### src/rtl/gray_ptr_xdom.sv
// gray_ptr_xdom
// Gray-code pointer block for clock-domain crossings.
// Local side: an up/down/loadable binary counter that carries a registered
// Gray copy. The Gray copy is updated in the same cycle as the binary value,
// so another domain can sample it safely.
// Remote side: synchronises a Gray pointer from another domain and decodes
// it to binary. It also flags any multi-bit step between consecutive
// synchronised samples.

module gray_ptr_xdom #(
  parameter int SZ_DATA     = 4,
  parameter int SYNC_STAGES = 2,
  parameter int DECODE_PIPE = 0
) (
  input  logic               clk,
  input  logic               rst,
  input  logic               en,
  input  logic               dir,
  input  logic               load,
  input  logic [SZ_DATA-1:0] load_bin,
  output logic [SZ_DATA-1:0] cnt_bin,
  output logic [SZ_DATA-1:0] cnt_gray,
  output logic               wrap,
  input  logic [SZ_DATA-1:0] remote_gray,
  output logic [SZ_DATA-1:0] remote_bin,
  output logic               remote_valid,
  output logic               remote_err
);

  // Number of edges after reset release before the remote history is real
  // data. The last sync stage must be filled, then the history register
  // must capture that value, then the optional decode register must load.
  localparam int FILL = SYNC_STAGES + 1 + DECODE_PIPE;
  localparam int FW   = $clog2(FILL + 1);

  // Binary-to-Gray conversion.
  function automatic logic [SZ_DATA-1:0] to_gray(input logic [SZ_DATA-1:0] b);
    return b ^ (b >> 1);
  endfunction

  // Gray-to-binary conversion. Each binary bit is the XOR of every Gray bit
  // at or above its position.
  function automatic logic [SZ_DATA-1:0] from_gray(input logic [SZ_DATA-1:0] g);
    logic [SZ_DATA-1:0] b;
    b[SZ_DATA-1] = g[SZ_DATA-1];
    for (int n = SZ_DATA - 2; n >= 0; n--) begin
      b[n] = g[n] ^ b[n+1];
    end
    return b;
  endfunction

  // ---------------------------------------------------------------------
  // Local counter
  // ---------------------------------------------------------------------

  logic [SZ_DATA-1:0] cnt_next;
  logic               wrap_next;

  // Next-count selection. Load has priority over enable. The wrap flag
  // marks a step that crosses the modulus boundary in either direction.
  always_comb begin
    cnt_next  = cnt_bin;
    wrap_next = 1'b0;
    if (load) begin
      cnt_next = load_bin;
    end else if (en) begin
      if (dir) begin
        cnt_next  = cnt_bin + SZ_DATA'(1);
        wrap_next = (cnt_bin == {SZ_DATA{1'b1}});
      end else begin
        cnt_next  = cnt_bin - SZ_DATA'(1);
        wrap_next = (cnt_bin == '0);
      end
    end
  end

  // Register the binary and Gray forms together. The Gray form is derived
  // from the next value, so it never lags the binary form by a cycle.
  always_ff @(posedge clk or posedge rst) begin
    if (rst) begin
      cnt_bin  <= '0;
      cnt_gray <= '0;
      wrap     <= 1'b0;
    end else begin
      cnt_bin  <= cnt_next;
      cnt_gray <= to_gray(cnt_next);
      wrap     <= wrap_next;
    end
  end

  // ---------------------------------------------------------------------
  // Remote pointer path
  // ---------------------------------------------------------------------

  logic [SZ_DATA-1:0] sync_q [SYNC_STAGES];
  logic [SZ_DATA-1:0] s;
  logic [SZ_DATA-1:0] h;
  logic [SZ_DATA-1:0] s_bin;
  logic [SZ_DATA-1:0] diff;
  logic               err_raw;
  logic               err_aligned;
  logic [FW-1:0]      fill_cnt;

  // Synchroniser chain for the asynchronous Gray pointer.
  always_ff @(posedge clk or posedge rst) begin
    if (rst) begin
      for (int i = 0; i < SYNC_STAGES; i++) begin
        sync_q[i] <= '0;
      end
    end else begin
      sync_q[0] <= remote_gray;
      for (int i = 1; i < SYNC_STAGES; i++) begin
        sync_q[i] <= sync_q[i-1];
      end
    end
  end

  assign s = sync_q[SYNC_STAGES-1];

  // Previous synchronised sample, used to detect illegal multi-bit steps.
  always_ff @(posedge clk or posedge rst) begin
    if (rst) begin
      h <= '0;
    end else begin
      h <= s;
    end
  end

  // A legal Gray step changes at most one bit. Clearing the lowest set bit
  // of the difference leaves a nonzero value only when two or more bits
  // changed.
  always_comb begin
    s_bin   = from_gray(s);
    diff    = s ^ h;
    err_raw = (diff & (diff - SZ_DATA'(1))) != '0;
  end

  generate
    if (DECODE_PIPE == 0) begin : g_decode_comb
      assign remote_bin  = s_bin;
      assign err_aligned = err_raw;
    end else begin : g_decode_pipe
      logic [SZ_DATA-1:0] bin_q;
      logic               err_q;

      // Extra output register on the decoded value. The error flag is
      // delayed by the same amount so it stays aligned with remote_bin.
      always_ff @(posedge clk or posedge rst) begin
        if (rst) begin
          bin_q <= '0;
          err_q <= 1'b0;
        end else begin
          bin_q <= s_bin;
          err_q <= err_raw;
        end
      end

      assign remote_bin  = bin_q;
      assign err_aligned = err_q;
    end
  endgenerate

  // Fill counter. It holds remote_valid low until the synchroniser, the
  // history register and the decode register all carry post-reset data.
  // Without it, a nonzero remote pointer at reset release would look like
  // an illegal jump from zero.
  always_ff @(posedge clk or posedge rst) begin
    if (rst) begin
      fill_cnt     <= '0;
      remote_valid <= 1'b0;
    end else if (!remote_valid) begin
      fill_cnt <= fill_cnt + FW'(1);
      if (fill_cnt == FW'(FILL - 1)) begin
        remote_valid <= 1'b1;
      end
    end
  end

  assign remote_err = err_aligned & remote_valid;

endmodule

### config.mk
export PLATFORM = asap7
export DESIGN_NAME = gray_ptr_xdom
export DESIGN_NICKNAME = d
export VERILOG_FILES = /design/src/rtl/gray_ptr_xdom.sv
export SDC_FILE = /design/constraint.sdc
export NUM_CORES = 1
export LEC_CHECK = 0
export BUFFER_PORTS_ARGS = -buffer_cell BUFx2_ASAP7_75t_R
export CAP_MARGIN = 15
export CORE_ASPECT_RATIO = 0.75
export CORE_MARGIN = 1.5
export CORE_UTILIZATION = 57
export CORNER = BC
export CTS_CLUSTER_SIZE = 16
export DETAILED_ROUTE_END_ITERATION = 6
export PLACE_DENSITY_LB_ADDON = 0.12
export SLEW_MARGIN = 20
export SYNTH_ARGS = -nofsm -noshare
export SYNTH_HDL_FRONTEND = slang
export SYNTH_SLANG_ARGS = --single-unit
export TNS_END_PERCENT = 1
### constraint.sdc
# times in ps, capacitances in fF
create_clock -name clk -period 440 [get_ports clk]
set_clock_uncertainty 10 [all_clocks]
set_input_delay 88 -clock clk [delete_from_list [all_inputs] [get_ports clk]]
set_output_delay 88 -clock clk [all_outputs]
set_load 1 [all_outputs]
==> metrics.txt, run 1 <==
Post-DP Area=19.1 um^2; Req. time, crit path=342 ps; dominant cells by area after synthesis=DFFASRHQNx1_ASAP7_75t_R, XNOR2x2_ASAP7_75t_R, INVx1_ASAP7_75t_R; final weighted congestion of routability-driven global placement=~0.50; cell area after layout=between 15 and 20 um^2; drt first pass iters=2; number of buffers on the longest clock path=2; number of H-tree levels=1; Critical Path Source=s[3]; critical-path maximum fanout=3; total of hold buffers inserted after clock tree synthesis=0; most frequent cell after synthesis=DFFASRHQNx1_ASAP7_75t_R; minimum clock period=280 ps; vias in the first global route=just under 900; sequential element share of the synthesized area=56.5%; clock tree from TritonCTS=done; type of the most critical hold path=register to register; insertion delay to the later sink of the worst-skew pair=36 ps; post-cts gate resize count=0; # Post-CTS Setup Buffers=0; part of the power in combinational logic=between 20 and 30%; number of top-level pins=28; HPWL after detailed placement=around 190 um; DP Cell Count=between 150 and 200; average routed wire per standard cell=1.29 um; fin crit share=between 60% and 70%; tightest hold margin=approximately 19 ps; fmax=between 3 and 4 GHz; Arr. time, crit path=around 180 ps; Slowest Stage Delay on Critical Path=roughly 54 ps; Seq cells post-synth=23; origin of the critical flop-to-flop path=cnt_bin[0]; final antenna diode count=0; total length of routed wires=approximately 220 um; mean post-synth cell area=between 0.15 and 0.2 um^2; RSZ-0062 raised after global routing=no; first-pass GRT wire length=387 um; Final Setup Violations=0; GR Util All Layers=about 4.5%; Hold Fails Final Rpt=0; Final Max Tran Viols=0; First DRT Iteration DRCs=9; status=completed; library cell contributing the largest single delay on the critical path=DFFASRHQNx1_ASAP7_75t_R; utilization after layout=74.8%; startpoint of the worst hold path=sync_q[6]; switching power as a share of total power=about a third; number of maximum-capacitance violations=0; crit path launch type=register; worst-margin pin slew=around 130 ps; clock buffer count from CTS=3; leading post-synthesis cells by instance count=DFFASRHQNx1_ASAP7_75t_R, INVx1_ASAP7_75t_R, XNOR2x2_ASAP7_75t_R; worst r2r dst=cnt_gray[2]; clock slew at reported path FFs=just under 30 ps; initial core utilization=around three fifths; Syn-to-layout area delta=25.5%; register-to-register setup slack=around 230 ps; worst setup slack after placement=between 150 and 200 ps; Async SR Flop Fraction=between 90% and 100%; Port Buffers=27; kind of cell adding the most delay to the critical path=XOR/XNOR gates; Worst Hold End=s[2]; post-route antenna net violation count=0; worst reg2reg path depth=6; Internal Power=0.111 mW; Peak supply drop=1.88 mV; Seq pwr share=48.3%; most numerous cell on the critical path=XNOR2x2_ASAP7_75t_R; Hold Path Stages=1; Synth cell types=24; number of non-filler instances in the completed layout=173; CP Depth=4; number of sinks driven by the clock tree=23; synthesized area=around 15 um^2; minimum setup slack in the final design=~160 ps; y dimension of the die=between 7 and 8 um; ordered cell list for the critical path=XOR2x2, XNOR2x2, XNOR2x2, BUFx2; Post-layout nets=around 160; switching power=a little over 0.05 mW; post-synth top area share=a little under three fifths; cell taking the most area after synthesis=DFFASRHQNx1_ASAP7_75t_R; number of remaining DRC errors=0; leakage power=around 9.3 nW; clock network fraction of total power=between 20% and 30%; setup tns final=0 ps; number of vias per cell=slightly below 5; pin count of the biggest net entering global routing=24; Final Total Pwr=0.162 mW; cells after synthesis=91; horizontal die dimension=roughly 9 um; power density normalized to cell area=roughly 8400 mW/mm^2; CP Class=register to primary output; total congestion overflow after global routing=0; Via Count=between 800 and 900; clock root cell=BUFx2_ASAP7_75t_R; Main synth FF type=DFFASRHQNx1_ASAP7_75t_R; Critical Path Sink Type=primary output; max-slew headroom at the worst pin=a little under 60%; CORE AREA=25.9 um^2; overall die area=approximately 68 um^2; fraction of final layout cells sized beyond drive strength 1=about two fifths; Buf/Inv on CP=1; count of synthesis-stage warnings from yosys=1; Std-Cell Rows=16
state kept, by name, indices dropped and copies added, names as in the netlist:
signal and count:
wrap 1, sync_q 4, remote_valid 1, h 4, s 4, cnt_gray 3
fill_cnt 2, cnt_bin 4
kinds of logic (layout without fill, tap and decap cells):
family / after synthesis / count (layout) / synth area share, %
XOR/XNOR: 15 / 15 / 15.9
adder cells (fa/ha/maj): 2 / 2 / 2.17
AO/OA/AOI/OAI: 8 / 8 / 5.77
other: 1 / 23 / 0.284
AND/OR/NAND/NOR: 16 / 16 / 10.8
buffers and inverters: 26 / 54 / 8.60
flip-flops: 23 / 23 / 56.5
cells in the final DEF, fill, tap and decap left out, drive strengths merged:
master | synthesis | layout
AND2 | 5 | 5
AND3 | 3 | 3
AND4 | 2 | 2
AO21 | 2 | 2
AOI211 | 1 | 1
BUF | 3 | 30
DFFASRHQN | 23 | 23
FA | 1 | 1
INV | 23 | 24
MAJ | 1 | 1
NAND2 | 1 | 1
NAND3 | 1 | 1
NOR2 | 1 | 1
OA21 | 3 | 3
OAI21 | 2 | 2
OR3 | 2 | 2
OR4 | 1 | 1
TIEHI | 1 | 23
XNOR2 | 13 | 13
XOR2 | 2 | 2
power groups by stage:
stage | Sequential, mW | Clock, mW | Combinational [mW]
floorplan | 0.0799 | 0 | 0.0352
detailed placement | 0.0806 | 0 | 0.0483
global placement | 0.0805 | 0 | 0.0478
CTS | 0.0786 | 0.0366 | 0.0484
global route | 0.0791 | 0.0382 | 0.0506
finish | 0.0785 | 0.0361 | 0.0478
worst max path at each step:
| stage | endpoint | slack, ps |
|---|---|---|
| after floorplan | cnt_gray[0] | 208 |
| after global placement | cnt_gray[1] | 192 |
| after detailed placement | cnt_gray[1] | 191 |
| after CTS | remote_bin[0] | 159 |
| after global routing | remote_bin[0] | 154 |
| final | remote_bin[0] | 160 |
routing by layer:
metal | vias up | global-route usage [%] | part of all wire, % | routed length [um]
M5 | 0 | 1.74 | 5.4 | 12
M2 | 437 | 9.64 | 37 | 83
M3 | 46 | 8.34 | 47 | 104
M4 | 16 | 2.37 | 9.9 | 22
M7 | - | 0 | 0 | 0
M1 | 337 | - | - | -
M6 | 0 | 0 | 0 | 0
cell type report:
cell class / count / area (um^2)
clock buffers: 3 / 0.219
fillers: 142 / 6.53
well taps: 32 / 0.933
multi-input cells: 41 / 5.34
tie cells: 23 / 1.01
inverters: 23 / 1.09
repair buffers: 27 / 1.97
clock inverters: 1 / 0.0875
flip-flops and latches: 23 / 8.72
No activity file was read; power rests on OpenSTA's default activity.
==> run 2, diff against run 1 <==
- CORE_UTILIZATION: 57 -> 48
- clock period: 440 -> 248 ps (I/O delays scaled with it)
==> run 2 against run 1 <==
Utilization is 8.0 points lower. Combinational power grew 81%. Count of clock-buffer cells in the layout rose by 1. Via count rose by 6.9%. First-iteration DRC count grew 11%. Critical path depth did not move.
==> metrics.txt, run 2 (synthesis gave the netlist of run 1 again) <==
max-slew headroom at the worst pin=between 50% and 60%; Post-DP Area=19.1 um^2; fin crit share=~97%; most common library cell in the layout ignoring fill and taps=BUFx2_ASAP7_75t_R; Hold Path Stages=2; average routed wire per standard cell=1.26 um; Hold Fails Final Rpt=0; number of maximum-capacitance violations=0; clock root cell=BUFx2_ASAP7_75t_R; total length of routed wires=~230 um; minimum clock period=approximately 240 ps; drt first pass iters=2; y dimension of the die=7.91 um; register-to-register setup slack=approximately 33 ps; commonest non-fill, non-tap cells in the layout=BUFx2_ASAP7_75t_R, DFFASRHQNx1_ASAP7_75t_R, TIEHIx1_ASAP7_75t_R; Arr. time, crit path=around 180 ps; Critical Path Sink Type=primary output; setup tns final=0 ps; clock buffer count from CTS=3; Syn-to-layout area delta=28.7%; worst-margin pin slew=around 140 ps; type of the most critical hold path=primary input to register; Std-Cell Rows=17; number of H-tree levels=1; origin of the critical flop-to-flop path=cnt_bin[0]; leakage power=approximately 9.6 nW; number of buffers on the longest clock path=2; startpoint of the worst hold path=remote_gray[1]; final weighted congestion of routability-driven global placement=between 0.4 and 0.5; number of vias per cell=about 5; First DRT Iteration DRCs=10; worst r2r dst=cnt_gray[2]; fmax=about 4.2 GHz; Req. time, crit path=approximately 190 ps; pin count of the biggest net entering global routing=24; critical-path maximum fanout=3; crit path launch type=register; Final Setup Violations=0; clock tree from TritonCTS=done; final antenna diode count=0; Peak supply drop=between 4 and 5 mV; vias in the first global route=~860; insertion delay to the later sink of the worst-skew pair=around 36 ps; horizontal die dimension=between 9 and 10 um; number of top-level pins=28; CP Class=register to primary output; # Post-CTS Setup Buffers=0; first-pass GRT wire length=381 um; Post-layout nets=160; total congestion overflow after global routing=0; post-cts gate resize count=0; status=completed; GR Util All Layers=about 4.2%; power density normalized to cell area=around 16,000 mW/mm^2; clock slew at reported path FFs=between 20 and 30 ps; number of sinks driven by the clock tree=23; HPWL after detailed placement=around 190 um; RSZ-0062 raised after global routing=no; Port Buffers=27; Final Max Tran Viols=0; Worst Hold End=sync_q[5]; fraction of final layout cells sized beyond drive strength 1=between 40% and 50%; overall die area=75.5 um^2; worst reg2reg path depth=6; Via Count=between 800 and 900; CORE AREA=just under 30 um^2; number of remaining DRC errors=0; post-route antenna net violation count=0; cell area after layout=between 15 and 20 um^2; initial core utilization=between 50% and 60%
==> run 2: cell type report <==
| type | instances | area, um^2 |
|---|---|---|
| sequential | 23 | 8.72 |
| tap | 34 | 0.991 |
| tie | 23 | 1.01 |
| multi-input combinational | 41 | 5.34 |
| fill | 155 | 9.89 |
| inverter | 23 | 1.09 |
| timing repair buffer | 31 | 2.26 |
| clock buffer | 4 | 0.452 |
==> run 2: per-layer routing <==
metal  vias up  GRT usage (%)  routed length [um]
M2         485           7.73                  81
M7           -              0                   0
M5           0           2.65                  19
M4          20           2.80                  21
M3          42           7.53                 103
M1         347              -                   -
M6           0              0                   0
==> run 2: power breakdown <==
part           internal [mW]  switching (mW)
sequential             0.129          0.0103
clock                 0.0438          0.0411
combinational         0.0490          0.0373
total                  0.222          0.0888
==> run 2: critical path: stages (launching register included) <==
cell and delay (ps):
DFFASRHQNx1_ASAP7_75t_R 54, XOR2x2_ASAP7_75t_R 30, XNOR2x2_ASAP7_75t_R 22, XNOR2x2_ASAP7_75t_R 24
BUFx2_ASAP7_75t_R 14
==> run 2: repair_timing <==
item	CTS	global route
endpoints found under the hold margin	4	0
hold buffers	4	0
endpoints found under the setup margin	0	0
==> run 2: stage by stage <==
stage	total power, mW	hold slack (ps)	setup slack (ps)	utilization [%]	std cells
after global placement	0.228	20.9	38.6	64.3	171
after CTS	0.314	10.9	6.80	66.8	179
final	0.311	12.0	8.25	66.8	179
after detailed placement	0.229	21.1	36.8	64.3	171
after floorplan	0.204	20.8	35.9	-	113
after global routing	0.322	8.98	0.734	66.8	179
==> run 2: worst max-delay path by stage <==
stage | startpoint | end | cells after the start
finish | s[2] | remote_bin[0] | 4
global route | s[3] | remote_bin[0] | 4
CTS | s[3] | remote_bin[0] | 4
detailed placement | dir | cnt_gray[1] | 7
global placement | dir | cnt_gray[1] | 7
floorplan | cnt_bin[0] | cnt_gray[0] | 6
==> run 3, diff against run 2 <==
- clock period: 248 -> 210 ps (I/O delays scaled with it)
==> run 3 against run 2 <==
The flow now finishes with violations (negative setup slack). Setup slack worse by 24 ps. Sequential power is 17% higher. First-iteration DRC count is 50% lower. Critical path depth stayed put. Combinational power grew 27%. Register-to-register slack lost 18 ps. Design area increased by 1.2%. Utilization rose by 0.78 points. Die area unchanged. Worst hold slack got worse by 9.1 ps. Flip-flop and latch count unchanged. Critical path type unchanged. Highest routed layer unchanged.
==> metrics.txt, run 3 (synthesis gave the netlist of run 1 again) <==
status=finished, violations left; violated checks=negative setup slack; number of vias per cell=~5; number of remaining DRC errors=0; Via Count=approximately 900; number of H-tree levels=1; max-slew headroom at the worst pin=roughly 57%; Req. time, crit path=~160 ps; type of the most critical hold path=primary input to register; number of top-level pins=28; HPWL after detailed placement=slightly below 200 um; Critical Path Sink Type=primary output; clock tree from TritonCTS=done; Filler cells=~160; y dimension of the die=7.91 um; GR Util All Layers=4.20%; most numerous cell on the critical path=XNOR2x2_ASAP7_75t_R; clock buffer count from CTS=3; Port Buffers=27; RSZ-0062 raised after global routing=yes; leakage power=9.79 nW; overall die area=75.5 um^2; library cell contributing the largest single delay on the critical path=DFFASRHQNx1_ASAP7_75t_R; Arr. time, crit path=about 170 ps; average routed wire per standard cell=1.28 um; drt first pass iters=2; ordered cell list for the critical path=XOR2x2, XNOR2x2, XNOR2x2, BUFx3; Std-Cell Rows=17; number of buffers on the longest clock path=2; DP Cell Count=173; insertion delay to the later sink of the worst-skew pair=approximately 36 ps; Peak supply drop=3.70 mV; Slowest Stage Delay on Critical Path=~49 ps; minimum clock period=about 230 ps; First DRT Iteration DRCs=5; area taken by flip-flops and latches=between 8 and 9 um^2; final antenna diode count=0; pin count of the biggest net entering global routing=24; clock slew at reported path FFs=30 ps; tightest hold margin=roughly 2.9 ps; number of maximum-capacitance violations=0; Final Max Tran Viols=0; commonest non-fill, non-tap cells in the layout=BUFx2_ASAP7_75t_R, DFFASRHQNx1_ASAP7_75t_R, TIEHIx1_ASAP7_75t_R; most common library cell in the layout ignoring fill and taps=BUFx2_ASAP7_75t_R; minimum setup slack in the final design=-15.3 ps; number of non-filler instances in the completed layout=around 180; Hold Fails Final Rpt=0; fmax=between 4 and 5 GHz; total length of routed wires=234 um; initial core utilization=approximately half; clock root cell=BUFx2_ASAP7_75t_R; worst-margin pin slew=around 140 ps; register-to-register setup slack=roughly 15 ps; multi-input logic area=~5.3 um^2; post-route antenna net violation count=0; CP Class=register to primary output; worst setup slack after placement=about 7 ps; Post-layout nets=approximately 160; CORE AREA=29.7 um^2; horizontal die dimension=~9.5 um; first-pass GRT wire length=391 um; fin crit share=107%; crit path launch type=register; final weighted congestion of routability-driven global placement=roughly 0.48; Syn-to-layout area delta=30.2%; total congestion overflow after global routing=0; Final Setup Violations=2; power density normalized to cell area=17,300 mW/mm^2; fraction of final layout cells sized beyond drive strength 1=between 40% and 50%; vias in the first global route=approximately 930; number of sinks driven by the clock tree=23; critical-path maximum fanout=2
[run 3: cell types whose count changed in the layout (fill, tap and decap cells not counted), sizes merged]
cell  change
BUF       +3
INV       +1
[run 3: metal layers]
layer  routed length (um)  GRT usage, %  vias up  part of all wire, %
M1                      -             -      353                    -
M2                     89          8.13      474                   38
M3                    112          7.96       50                   48
M4                     15          2.47       20                  6.4
M5                     16          2.24        0                  6.8
M6                      0             0        0                    0
M7                      0             0        -                    0
[run 3: critical path, delay by kind of cell (launching register included)]
kind	cells	cell delay, ps
xor+xnor	3	76
buf+inv	1	13
flops	1	49
[run 3: area by class of cell]
type | count | area share [%]
flip-flops and latches | 23 | 43.4
multi-input cells | 41 | 26.6
repair buffers | 35 | 13.1
inverters | 23 | 5.44
tie cells | 23 | 5.01
well taps | 34 | 4.93
clock buffers | 3 | 1.09
clock inverters | 1 | 0.435
[run 3: worst paths after layout]
path                                 end  depth (start not counted)           start
max                        remote_bin[0]                          4            s[3]
max in group asynchronous           wrap                          2             rst
min in group asynchronous    cnt_gray[0]                          2             rst
min reg2reg                         s[2]                          1       sync_q[6]
min                            sync_q[7]                          2  remote_gray[3]
max reg2reg                  cnt_gray[1]                          6      cnt_bin[0]
[run 3: stage by stage]
| step | cell area [um^2] | utilization (%) | power (mW) | setup TNS, ps |
|---|---|---|---|---|
| floorplan | 16.4 | - | 0.241 | 0 |
| global placement | 19.3 | 64.9 | 0.272 | 0 |
| detailed placement | 19.3 | 64.9 | 0.273 | 0 |
| CTS | 20.1 | 67.5 | 0.350 | -30.2 |
| global route | 20.1 | 67.5 | 0.358 | -39.6 |
| finish | 20.1 | 67.5 | 0.347 | -28.0 |
[run 3: what timing repair did]
action,4_1_cts,5_1_grt
hold endpoints to repair,4,0
hold buffers,4,0
setup buffers,2,0
endpoints found under the setup margin,3,3
pin swaps,4,2
gates resized for setup,2,0
[run 3: report_power, final]
group	leakage (nW)	internal (mW)	switching [mW]
Sequential	2.75	0.152	0.00932
Clock	0.196	0.0229	0.0526
Combinational	6.84	0.0619	0.0477
Total	9.79	0.237	0.110
